<file path="src/rtl/hexkey_scanner.sv">
// hexkey_scanner: keypad matrix scanner, debounce, key encode, valid/ack hand-off.
// Define HEXKEY_SCANNER_REPEAT_EN to add auto-repeat while a key stays held.
module hexkey_scanner #(
   parameter int N_ROWS       = 4,
   parameter int N_COLS       = 4,
   parameter int SCAN_DIV     = 10000,
   parameter int DEBOUNCE_CNT = 50000,
`ifdef HEXKEY_SCANNER_REPEAT_EN
   parameter int REPEAT_DLY   = 5000000,
   parameter int REPEAT_PER   = 1000000,
`endif
   localparam int CODE_W      = $clog2(N_ROWS*N_COLS)
) (
   input  logic              clk,
   input  logic              rst,
   input  logic [N_ROWS-1:0] row_in,
   output logic [N_COLS-1:0] col_drive,
   output logic [CODE_W-1:0] key_code,
   output logic              key_valid,
   input  logic              key_ack,
   output logic              key_held,
   output logic              overrun
);

   localparam int ROW_W = (N_ROWS > 1) ? $clog2(N_ROWS) : 1;
   localparam int COL_W = (N_COLS > 1) ? $clog2(N_COLS) : 1;
   localparam int DW_W  = $clog2(SCAN_DIV + 1);
   localparam int DB_W  = $clog2(DEBOUNCE_CNT + 1);

   localparam logic [DW_W-1:0]  DW_LAST  = DW_W'(SCAN_DIV - 1);
   localparam logic [DB_W-1:0]  DB_MAX   = DB_W'(DEBOUNCE_CNT);
   localparam logic [DB_W-1:0]  DB_LAST  = DB_W'(DEBOUNCE_CNT - 1);
   localparam logic [COL_W-1:0] COL_LAST = COL_W'(N_COLS - 1);

`ifdef HEXKEY_SCANNER_REPEAT_EN
   localparam int RP_MAX = (REPEAT_DLY > REPEAT_PER) ? REPEAT_DLY : REPEAT_PER;
   localparam int RP_W   = $clog2(RP_MAX + 1);
   localparam logic [RP_W-1:0] RP_DLY_LAST = RP_W'(REPEAT_DLY - 1);
   localparam logic [RP_W-1:0] RP_PER_LAST = RP_W'(REPEAT_PER - 1);
`endif

   typedef enum logic [1:0] {
      SCAN,
      DEBOUNCE,
      HELD
   } state_t;

   state_t            state_q, state_d;
   logic [DW_W-1:0]   dwell_q, dwell_d;
   logic [DB_W-1:0]   cnt_q, cnt_d;
   logic [COL_W-1:0]  col_q, col_d, col_nxt;
   logic [ROW_W-1:0]  row_q, row_d, low_row;
   logic [N_ROWS-1:0] meta_q, rs_q;
   logic [CODE_W-1:0] code_q, code_d, code_cur;
   logic              valid_q, valid_d;
   logic              held_q, held_d;
   logic              ovr_q, ovr_d;
   logic              issue, row_hit;

`ifdef HEXKEY_SCANNER_REPEAT_EN
   logic [RP_W-1:0]   rep_cnt_q, rep_cnt_d;
   logic              rep_first_q, rep_first_d;
`endif

   assign row_hit  = rs_q[row_q];
   assign col_nxt  = (col_q == COL_LAST) ? '0 : col_q + 1'b1;
   assign code_cur = CODE_W'(row_q) * CODE_W'(N_COLS) + CODE_W'(col_q);

   always_comb begin
      col_drive        = '0;
      col_drive[col_q] = 1'b1;
   end

   // Lowest asserted row wins when several rows close on one column.
   always_comb begin
      low_row = '0;
      for (int i = N_ROWS - 1; i >= 0; i--) begin
         if (rs_q[i]) low_row = ROW_W'(i);
      end
   end

   always_comb begin
      state_d = state_q;
      dwell_d = dwell_q;
      cnt_d   = cnt_q;
      col_d   = col_q;
      row_d   = row_q;
      held_d  = held_q;
      issue   = 1'b0;
`ifdef HEXKEY_SCANNER_REPEAT_EN
      rep_cnt_d   = rep_cnt_q;
      rep_first_d = rep_first_q;
`endif
      unique case (state_q)
         SCAN: begin
            if (dwell_q == DW_LAST) begin
               dwell_d = '0;
               if (|rs_q) begin
                  row_d   = low_row;
                  cnt_d   = '0;
                  state_d = DEBOUNCE;
               end else begin
                  col_d = col_nxt;
               end
            end else begin
               dwell_d = dwell_q + 1'b1;
            end
         end
         DEBOUNCE: begin
            if (cnt_q == DB_MAX) begin
               issue   = 1'b1;
               held_d  = 1'b1;
               cnt_d   = '0;
               state_d = HELD;
`ifdef HEXKEY_SCANNER_REPEAT_EN
               rep_cnt_d   = '0;
               rep_first_d = 1'b1;
`endif
            end else if (row_hit) begin
               cnt_d = cnt_q + 1'b1;
            end else begin
               cnt_d   = '0;
               col_d   = col_nxt;
               state_d = SCAN;
            end
         end
         HELD: begin
            if (!row_hit && cnt_q == DB_LAST) begin
               held_d  = 1'b0;
               cnt_d   = '0;
               col_d   = col_nxt;
               state_d = SCAN;
`ifdef HEXKEY_SCANNER_REPEAT_EN
               rep_cnt_d   = '0;
               rep_first_d = 1'b1;
`endif
            end else begin
               cnt_d = row_hit ? '0 : cnt_q + 1'b1;
`ifdef HEXKEY_SCANNER_REPEAT_EN
               if (rep_cnt_q == (rep_first_q ? RP_DLY_LAST : RP_PER_LAST)) begin
                  issue       = 1'b1;
                  rep_cnt_d   = '0;
                  rep_first_d = 1'b0;
               end else begin
                  rep_cnt_d = rep_cnt_q + 1'b1;
               end
`endif
            end
         end
         default: state_d = SCAN;
      endcase
   end

   // An ack in the issue cycle retires the old code, so no overrun.
   always_comb begin
      code_d  = code_q;
      valid_d = valid_q;
      ovr_d   = ovr_q;
      if (valid_q && key_ack) valid_d = 1'b0;
      if (issue) begin
         code_d  = code_cur;
         valid_d = 1'b1;
         if (valid_q && !key_ack) ovr_d = 1'b1;
      end
   end

   always_ff @(posedge clk) begin
      if (rst) begin
         state_q <= SCAN;
         dwell_q <= '0;
         cnt_q   <= '0;
         col_q   <= '0;
         row_q   <= '0;
         meta_q  <= '0;
         rs_q    <= '0;
         code_q  <= '0;
         valid_q <= 1'b0;
         held_q  <= 1'b0;
         ovr_q   <= 1'b0;
      end else begin
         state_q <= state_d;
         dwell_q <= dwell_d;
         cnt_q   <= cnt_d;
         col_q   <= col_d;
         row_q   <= row_d;
         meta_q  <= row_in;
         rs_q    <= meta_q;
         code_q  <= code_d;
         valid_q <= valid_d;
         held_q  <= held_d;
         ovr_q   <= ovr_d;
      end
   end

`ifdef HEXKEY_SCANNER_REPEAT_EN
   always_ff @(posedge clk) begin
      if (rst) begin
         rep_cnt_q   <= '0;
         rep_first_q <= 1'b1;
      end else begin
         rep_cnt_q   <= rep_cnt_d;
         rep_first_q <= rep_first_d;
      end
   end
`endif

   assign key_code  = code_q;
   assign key_valid = valid_q;
   assign key_held  = held_q;
   assign overrun   = ovr_q;

endmodule
</file>
<file path="config.mk">
export PLATFORM = asap7
export DESIGN_NAME = hexkey_scanner
export DESIGN_NICKNAME = d
export VERILOG_FILES = /design/src/rtl/hexkey_scanner.sv
export SDC_FILE = /design/constraint.sdc
export NUM_CORES = 1
export LEC_CHECK = 0
export BUFFER_PORTS_ARGS = -buffer_cell BUFx2_ASAP7_75t_R
export CORE_MARGIN = 1
export CORE_UTILIZATION = 45
export CORNER = TC
export CTS_CLUSTER_DIAMETER = 25
export DETAILED_ROUTE_END_ITERATION = 6
export PLACE_DENSITY = 0.73
export SLEW_MARGIN = 40
export SYNTH_ARGS = -nofsm -noshare
export SYNTH_HDL_FRONTEND = slang
export SYNTH_SLANG_ARGS = --single-unit
</file>
<file path="constraint.sdc">
# times in ps, capacitances in fF
create_clock -name clk -period 360 [get_ports clk]
set_clock_uncertainty 5 [all_clocks]
set_input_delay 36 -clock clk [delete_from_list [all_inputs] [get_ports clk]]
set_output_delay 36 -clock clk [all_outputs]
set_load 10 [all_outputs]
</file>
==> results of run 1 <==
==> power groups by stage <==
stage / combinational (W) / clock [W] / sequential [W]
floorplan: 0.00000982 / 0 / 0.000177
global route: 0.0000140 / 0.000105 / 0.000170
finish: 0.0000133 / 0.000100 / 0.000169
detailed placement: 0.0000117 / 0 / 0.000177
global placement: 0.0000117 / 0 / 0.000177
CTS: 0.0000132 / 0.000100 / 0.000169
==> routing by layer <==
layer  part of all wire, %  wire (µm)  GRT usage, %  vias to the layer above
M1                       -          -             -                      976
M2                      43        225          13.0                     1241
M3                      49        258          11.2                       73
M4                     6.5         34          1.87                       12
M5                    0.95          5         0.903                        0
M6                       0          0             0                        0
M7                       0          0             0                        -
==> critical path, delay by kind of cell (launching register included) <==
family                 cells  cell delay, ps
and+or+nand+nor            5             213
AOI/OAI and AO/OA          1              31
buffers and inverters      1              32
DFF                        1              69
==> cells in the mapped netlist, drive strengths merged <==
| master | n | area [µm²] |
|---|---|---|
| AO22 | 1 | 0.131 |
| AO21 | 10 | 0.875 |
| OR3 | 16 | 1.40 |
| OA21 | 6 | 0.612 |
| OR2 | 6 | 0.525 |
| INV | 32 | 1.40 |
| OA31 | 2 | 0.437 |
| AND3 | 16 | 1.46 |
| AND4 | 1 | 0.102 |
| OA211 | 12 | 1.40 |
| AO211 | 1 | 0.233 |
| BUF | 7 | 0.583 |
| OR4 | 11 | 1.14 |
| AOI221 | 1 | 0.204 |
| XNOR2 | 6 | 0.962 |
| NOR3 | 2 | 0.321 |
| AND5 | 1 | 0.117 |
| AOI211 | 1 | 0.175 |
| AND2 | 21 | 2.25 |
| NOR2 | 12 | 1.05 |
| OAI21 | 10 | 1.17 |
| OR5 | 7 | 0.816 |
| AOI21 | 5 | 0.583 |
| NAND2 | 19 | 1.66 |
| XOR2 | 6 | 0.962 |
| DFFHQN | 51 | 14.9 |
| AOI22 | 1 | 0.146 |
==> logic make-up (layout without fill, tap and decap cells) <==
family | after synthesis | count (layout) | synth area share (%)
buffers and inverters | 39 | 76 | 5.57
XOR/XNOR | 12 | 12 | 5.41
flip-flops | 51 | 51 | 41.8
AO/OA/AOI/OAI | 50 | 50 | 16.8
AND/OR/NAND/NOR | 112 | 112 | 30.5
==> placed cells by master, fill, tap and decap left out, drive strengths merged <==
master  instances
OR2             6
AOI211          1
INV            34
AO211           1
OR4            11
AOI21           5
AO21           10
AOI22           1
AND3           16
OR5             7
OR3            16
NOR2           12
OA31            2
NAND2          19
XNOR2           6
OAI21          10
DFFHQN         51
AND2           21
AOI221          1
AND5            1
OA21            6
XOR2            6
AND4            1
OA211          12
AO22            1
NOR3            2
BUF            42
==> path summary, 6_finish.rpt <==
| check | to | cells past startpoint | startpoint | slack [ps] |
|---|---|---|---|---|
| setup / recovery | cnt_q[6]$_SDFFE_PP0P_ | 7 | cnt_q[3]$_SDFFE_PP0P_ | 8 |
| hold / removal | overrun$_SDFFE_PP0P_ | 2 | rst | 1 |
| setup reg to reg | cnt_q[6]$_SDFFE_PP0P_ | 7 | cnt_q[3]$_SDFFE_PP0P_ | 8 |
| hold reg to reg | rs_q[0]$_SDFF_PP0_ | 1 | meta_q[0]$_SDFF_PP0_ | 44 |
==> timing repair <==
item                       in CTS  in global routing
setup endpoints to repair       0                  0
hold buffers                    8                  1
hold endpoints to repair        6                  1
==> state kept, by name, summed over array words and instances (netlist names) <==
signal	count
meta_q	4
key_held	1
overrun	1
rs_q	4
col_q	2
cnt_q	16
key_valid	1
dwell_q	14
row_q	2
key_code	4
state_q	2
==> stage by stage <==
| step | util [%] | area (µm²) | setup WS, ps | cells |
|---|---|---|---|---|
| finish | 53.0 | 40.6 | 7.96 | 365 |
| global route | 53.0 | 40.6 | 2.12 | 365 |
| CTS | 52.9 | 40.5 | 10.3 | 364 |
| detailed placement | 50.9 | 39.0 | 15.1 | 348 |
| global placement | 50.9 | 39.0 | 21.2 | 348 |
| floorplan | - | 35.6 | 15.3 | 264 |
==> final cells by class <==
cell class              count  area [µm²]
flip-flops and latches     51        14.9
clock inverters             2       0.146
clock buffers               6       0.802
multi-input cells         174        18.7
well taps                  64        1.87
inverters                  32        1.40
fillers                   387        35.9
repair buffers             36        2.77
==> metrics.md, run 1 <==
| Metric | Value |
|---|---|
| Status | `complete, no violations` |
| Total clock sinks | `51` |
| Slew headroom | `73.6%` |
| Netlist cell types | `31` |
| Syn_area_per_cell | `0.135 µm²` |
| Layout cell share with drive strength beyond 1 | `36.2%` |
| Seq cells post-synth | `51` |
| CP Max Fanout | `11` |
| Critical path required time | `417 ps` |
| Maximum clock path buffer count | `2` |
| Hold Fails Final Rpt | `0` |
| Period utilization | `97.8%` |
| Sw Ratio | `22.7%` |
| # Max-Cap Violations | `0` |
| DP HPWL | `386 µm` |
| Vias per cell | `6.31` |
| Crit path largest cell delay | `69 ps` |
| Flop pwr share | `59.9%` |
| Cell Int Power | `0.000218 W` |
| Die footprint | `119 µm²` |
| H-Tree Depth | `2` |
| First-pass GRT wire length | `908 µm` |
| Worst-Margin Slew | `84.4 ps` |
| Starting density of the core | `46.5%` |
| Total CTS buffers | `5` |
| Pwr per Cell Area | `6970 nW/µm²` |
| GRT Total Usage | `5.56%` |
| Setup TNS | `0 ps` |
| Final setup viols | `0` |
| Final ANT Viol Nets | `0` |
| RD Place Congestion | `0.549` |
| Clk Latency, worst-skew pair | `60 ps` |
| Final net count | `307` |
| Pins Over Slew Limit | `0` |
| Port bufs | `17` |
| Die Wd | `10.9 µm` |
| Routed via count | `2302` |
| Post-Syn Instances | `264` |
| WL per Instance | `1.44 µm` |
| Final WL | `524 µm` |
| Root buffer cell | `BUFx2` |
| Yosys warns | `1` |
| Fmax | `2840 MHz` |
| Hold_ws | `1.23 ps` |
| Final total power | `0.000283 W` |
| CTS clock-pin slew for the worst setup and hold paths | `50 ps` |
| CP Launch Type | `flip-flop` |
| CP max-delay cell | `DFFHQNx1` |
| RSZ-0062 raised after global routing | `false` |
| DRC viols | `0` |
| Initial DRC count | `59` |
| Combinational share of power | `4.7%` |
| Critical path capture point type | `flip-flop` |
| TritonCTS clock tree | `done` |
| Seq/Total Area, Yosys | `41.8%` |
| Core area | `76.5 µm²` |
| Post-CTS resize count | `0` |
| Synth Cell Area | `35.6 µm²` |
| Leakage power | `38.9 nW` |
| VDD IR-drop max | `0.00180 V` |
| # diodes | `0` |
| Clock power frac | `35.4%` |
| GRT Residual Overflow | `0` |
| Crit path DAT | `409 ps` |
| Io pins | `18` |
| Min Tclk post-route | `352 ps` |
| Pin count of the biggest net entering global routing | `23` |
| Die height | `10.9 µm` |
| Area Growth Syn to Fin | `14.1%` |
| Setup bufs post-CTS | `0` |
| Syn Nets | `271` |
| HP Class | `in -> reg` |
| Std cell rows | `32` |
| CP dominant cell by count | `OR5x1` |
| Number of global-route vias before repair | `2174` |
| Crit-path cells | `OR4x2, OR5x1, OR5x1, AND3x2, OA31x2, BUFx3, AND2x4` |
| NetSw | `0.0000643 W` |
| Crit Path Class | `reg -> reg` |
| Detailed-router iteration count before antenna repair | `4` |
Note: power is estimated with default switching activity, not from simulation.
==> inputs of run 2 (changes only) <==
--- a/config.mk
+++ b/config.mk
@@ -7,11 +7,11 @@
 export LEC_CHECK = 0
 export BUFFER_PORTS_ARGS = -buffer_cell BUFx2_ASAP7_75t_R
 export CORE_MARGIN = 1
-export CORE_UTILIZATION = 45
+export CORE_UTILIZATION = 50
 export CORNER = TC
 export CTS_CLUSTER_DIAMETER = 25
 export DETAILED_ROUTE_END_ITERATION = 6
-export PLACE_DENSITY = 0.73
+export PLACE_DENSITY = 0.78
 export SLEW_MARGIN = 40
 export SYNTH_ARGS = -nofsm -noshare
 export SYNTH_HDL_FRONTEND = slang
==> metrics.md, run 2 (synthesized netlist as in run 1, its figures left out) <==
| Metric | Value |
|---|---|
| CP Launch Type | `flip-flop` |
| DRC viols | `0 (unchanged)` |
| Max reg flops | `16 (unchanged)` |
| Crit path DAT | `384 ps (-25 ps)` |
| Leakage power | `39.2 nW (+0.69%)` |
| Hold Fails Final Rpt | `0 (unchanged)` |
| # diodes | `0 (unchanged)` |
| M4 wire length | `25 µm (-26%)` |
| Slew headroom | `73.9% (+0.27 points)` |
| Initial DRC count | `34 (-42%)` |
| Wl on M2 | `220 µm (-2.2%)` |
| Layout cell share with drive strength beyond 1 | `36.4% (+0.21 points)` |
| Critical path capture point type | `flip-flop` |
| Pre-CTS setup slack | `19.3 ps (+4.13 ps)` |
| End of the worst hold path | `dwell_q[10]$_SDFFE_PP0P_` |
| R2r worst-path depth | `6 (-1)` |
| HP Start | `rst` |
| Most frequent cells in the layout | `DFFHQNx1, INVx1, BUFx2` |
| # Max-Cap Violations | `0 (unchanged)` |
| Clk Latency, worst-skew pair | `57 ps (-2 ps)` |
| Detailed-router iteration count before antenna repair | `3 (-1)` |
| Combinational share of power | `5.0% (+0.3 points)` |
| Starting density of the core | `52.5% (+6.0 points)` |
| GRT Total Usage | `5.97% (+0.41 points)` |
| Pins Over Slew Limit | `0 (unchanged)` |
| Pin count of the biggest net entering global routing | `23 (unchanged)` |
| Reg-to-reg endpoint | `cnt_q[15]$_SDFFE_PP0P_` |
| Flop2flop setup slack | `15 ps (+7 ps)` |
| Root buffer cell | `BUFx2` |
| CP Max Fanout | `7 (-4)` |
| Routed via count | `2273 (-1.3%)` |
| CP max-delay cell | `DFFHQNx1` |
| HP Class | `in -> reg` |
| Crit Path Class | `reg -> reg` |
| Fmax | `2890 MHz (+1.9%)` |
| Worst-Margin Slew | `83.5 ps (-0.866 ps)` |
| FILL cells | `333 (-14%)` |
| Setup TNS | `0 ps (unchanged)` |
| Die height | `10.4 µm (-4.2%)` |
| Hold Crit Depth | `2 (unchanged)` |
| GRT Residual Overflow | `0 (unchanged)` |
| DP HPWL | `379 µm (-1.9%)` |
| TritonCTS clock tree | `done` |
| CTS clock-pin slew for the worst setup and hold paths | `44 ps (-6 ps)` |
| RSZ-0062 raised after global routing | `false` |
| Critical path required time | `399 ps (-19 ps)` |
| Area Growth Syn to Fin | `14.2%` |
| First-pass GRT wire length | `877 µm (-3.4%)` |
| Flip-flop and latch area | `14.9 µm² (unchanged)` |
| Flop pwr share | `59.5% (-0.4 points)` |
| Clock power frac | `35.5% (about the same)` |
| Vias per cell | `6.28 (-0.44%)` |
| Final setup viols | `0 (unchanged)` |
| Largest register by flop count | `cnt_q` |
| Total clock sinks | `51 (unchanged)` |
| Status | `complete, no violations` |
| Pwr per Cell Area | `6990 nW/µm² (+0.32%)` |
| Crit path largest cell delay | `68 ps (about the same)` |
| NetSw | `0.0000602 W (-6.4%)` |
| Critical path buffers and inverters | `0 (-1)` |
| Final WL | `508 µm (-3.1%)` |
| Placed instance area | `39.0 µm² (about the same)` |
| Final net count | `308 (+0.33%)` |
| VDD IR-drop max | `0.00189 V (+5.1%)` |
| Std cell rows | `30 (-6.3%)` |
| Sw Ratio | `21.2% (-1.5 points)` |
| Number of global-route vias before repair | `2161 (-0.60%)` |
| WL per Instance | `1.40 µm (-2.3%)` |
| Post-CTS resize count | `0 (unchanged)` |
| CP dominant cell by count | `OR5x1` |
| Total CTS buffers | `5 (unchanged)` |
| Cell Int Power | `0.000224 W (+2.5%)` |
| Die footprint | `109 µm² (-8.2%)` |
| Final core occ | `59.9% (+6.9 points)` |
| Period utilization | `96.0% (-1.8 points)` |
| M3 WL | `253 µm (-1.9%)` |
| Core area | `67.8 µm² (-11%)` |
| Port bufs | `17 (unchanged)` |
| Final ANT Viol Nets | `0 (unchanged)` |
| R2R Path Start | `cnt_q[3]$_SDFFE_PP0P_` |
| Min Tclk post-route | `345 ps (-6.59 ps)` |
| Biggest regs | `cnt_q (16), dwell_q (14)` |
| Maximum clock path buffer count | `2 (unchanged)` |
| Gate family responsible for the most delay along the worst path | `simple AND/OR/NAND/NOR gates` |
| Die Wd | `10.4 µm (-4.2%)` |
| Most common cell after layout, fill and taps aside | `DFFHQNx1` |
| H-Tree Depth | `2 (unchanged)` |
| Post-route cell area | `40.6 µm² (+0.14%)` |
| Area of the multi-input gates | `18.7 µm² (unchanged)` |
| RD Place Congestion | `0.526 (-4.3%)` |
| Io pins | `18 (unchanged)` |
| Final worst slack | `14.6 ps (+6.59 ps)` |
| Crit-path cells | `OR4x2, OR5x1, OR2x2, OR5x1, OAI21x1, AND3x1` |
## run 2: cell count changes in the layout (fill, tap and decap cells not counted)
cell | before | now
BUFx24 | 1 | 0
INVx3 | 2 | 0
BUFx6f | 0 | 1
BUFx10 | 0 | 3
## run 2: worst reg2reg max path: stages (launching register included)
cell	delay, ps
DFFHQNx1	68
OR4x2	60
OR5x1	56
OR2x2	34
OR5x1	64
OAI21x1	18
AND3x1	27
## run 2: metal layers
layer  global-route usage, %  part of all wire, %
M3                      12.2                   50
M4                      2.03                  4.9
M7                         0                    0
M2                      13.4                   43
M5                      1.38                  1.6
M6                         0                    0
## run 2: repair_timing
| item | 4_1_cts | 5_1_grt |
|---|---|---|
| hold buffers | 5 | 4 |
| setup buffers | 0 | 0 |
| hold endpoints to repair | 6 | 4 |
## run 2: metrics by stage
stage / hold slack (ps) / instances / total power (W)
CTS: 0.170 / 358 / 0.000284
detailed placement: 44.2 / 345 / 0.000189
floorplan: 37.0 / 264 / 0.000187
global placement: 44.2 / 345 / 0.000189
global route: 2.97 / 362 / 0.000290
finish: 4.58 / 362 / 0.000284
## run 2: worst max path at each step
stage | slack, ps | startpoint | endpoint | cells past startpoint
final | 15 | cnt_q[3]$_SDFFE_PP0P_ | cnt_q[15]$_SDFFE_PP0P_ | 6
after global routing | 8 | cnt_q[3]$_SDFFE_PP0P_ | cnt_q[12]$_SDFFE_PP0P_ | 7
after floorplan | 15 | dwell_q[0]$_SDFFE_PP0P_ | cnt_q[2]$_SDFFE_PP0P_ | 7
after detailed placement | 19 | cnt_q[3]$_SDFFE_PP0P_ | cnt_q[14]$_SDFFE_PP0P_ | 6
after global placement | 22 | cnt_q[3]$_SDFFE_PP0P_ | cnt_q[14]$_SDFFE_PP0P_ | 6
after CTS | 14 | cnt_q[3]$_SDFFE_PP0P_ | cnt_q[12]$_SDFFE_PP0P_ | 7
## run 2: layout make-up
class / instances / area share [%]
multi-input combinational: 174 / 46.1
sequential: 51 / 36.6
timing repair buffer: 37 / 7.18
inverter: 32 / 3.44
tap: 60 / 4.31
clock buffer: 8 / 2.40
## run 2: power groups by stage
stage	combinational, W	clock, W	sequential [W]
3_5_place_dp	0.0000125	0	0.000177
3_3_place_gp	0.0000124	0	0.000177
4_1_cts	0.0000134	0.000102	0.000169
6_report	0.0000141	0.000101	0.000169
2_1_floorplan	0.00000982	0	0.000177
5_1_grt	0.0000148	0.000106	0.000169
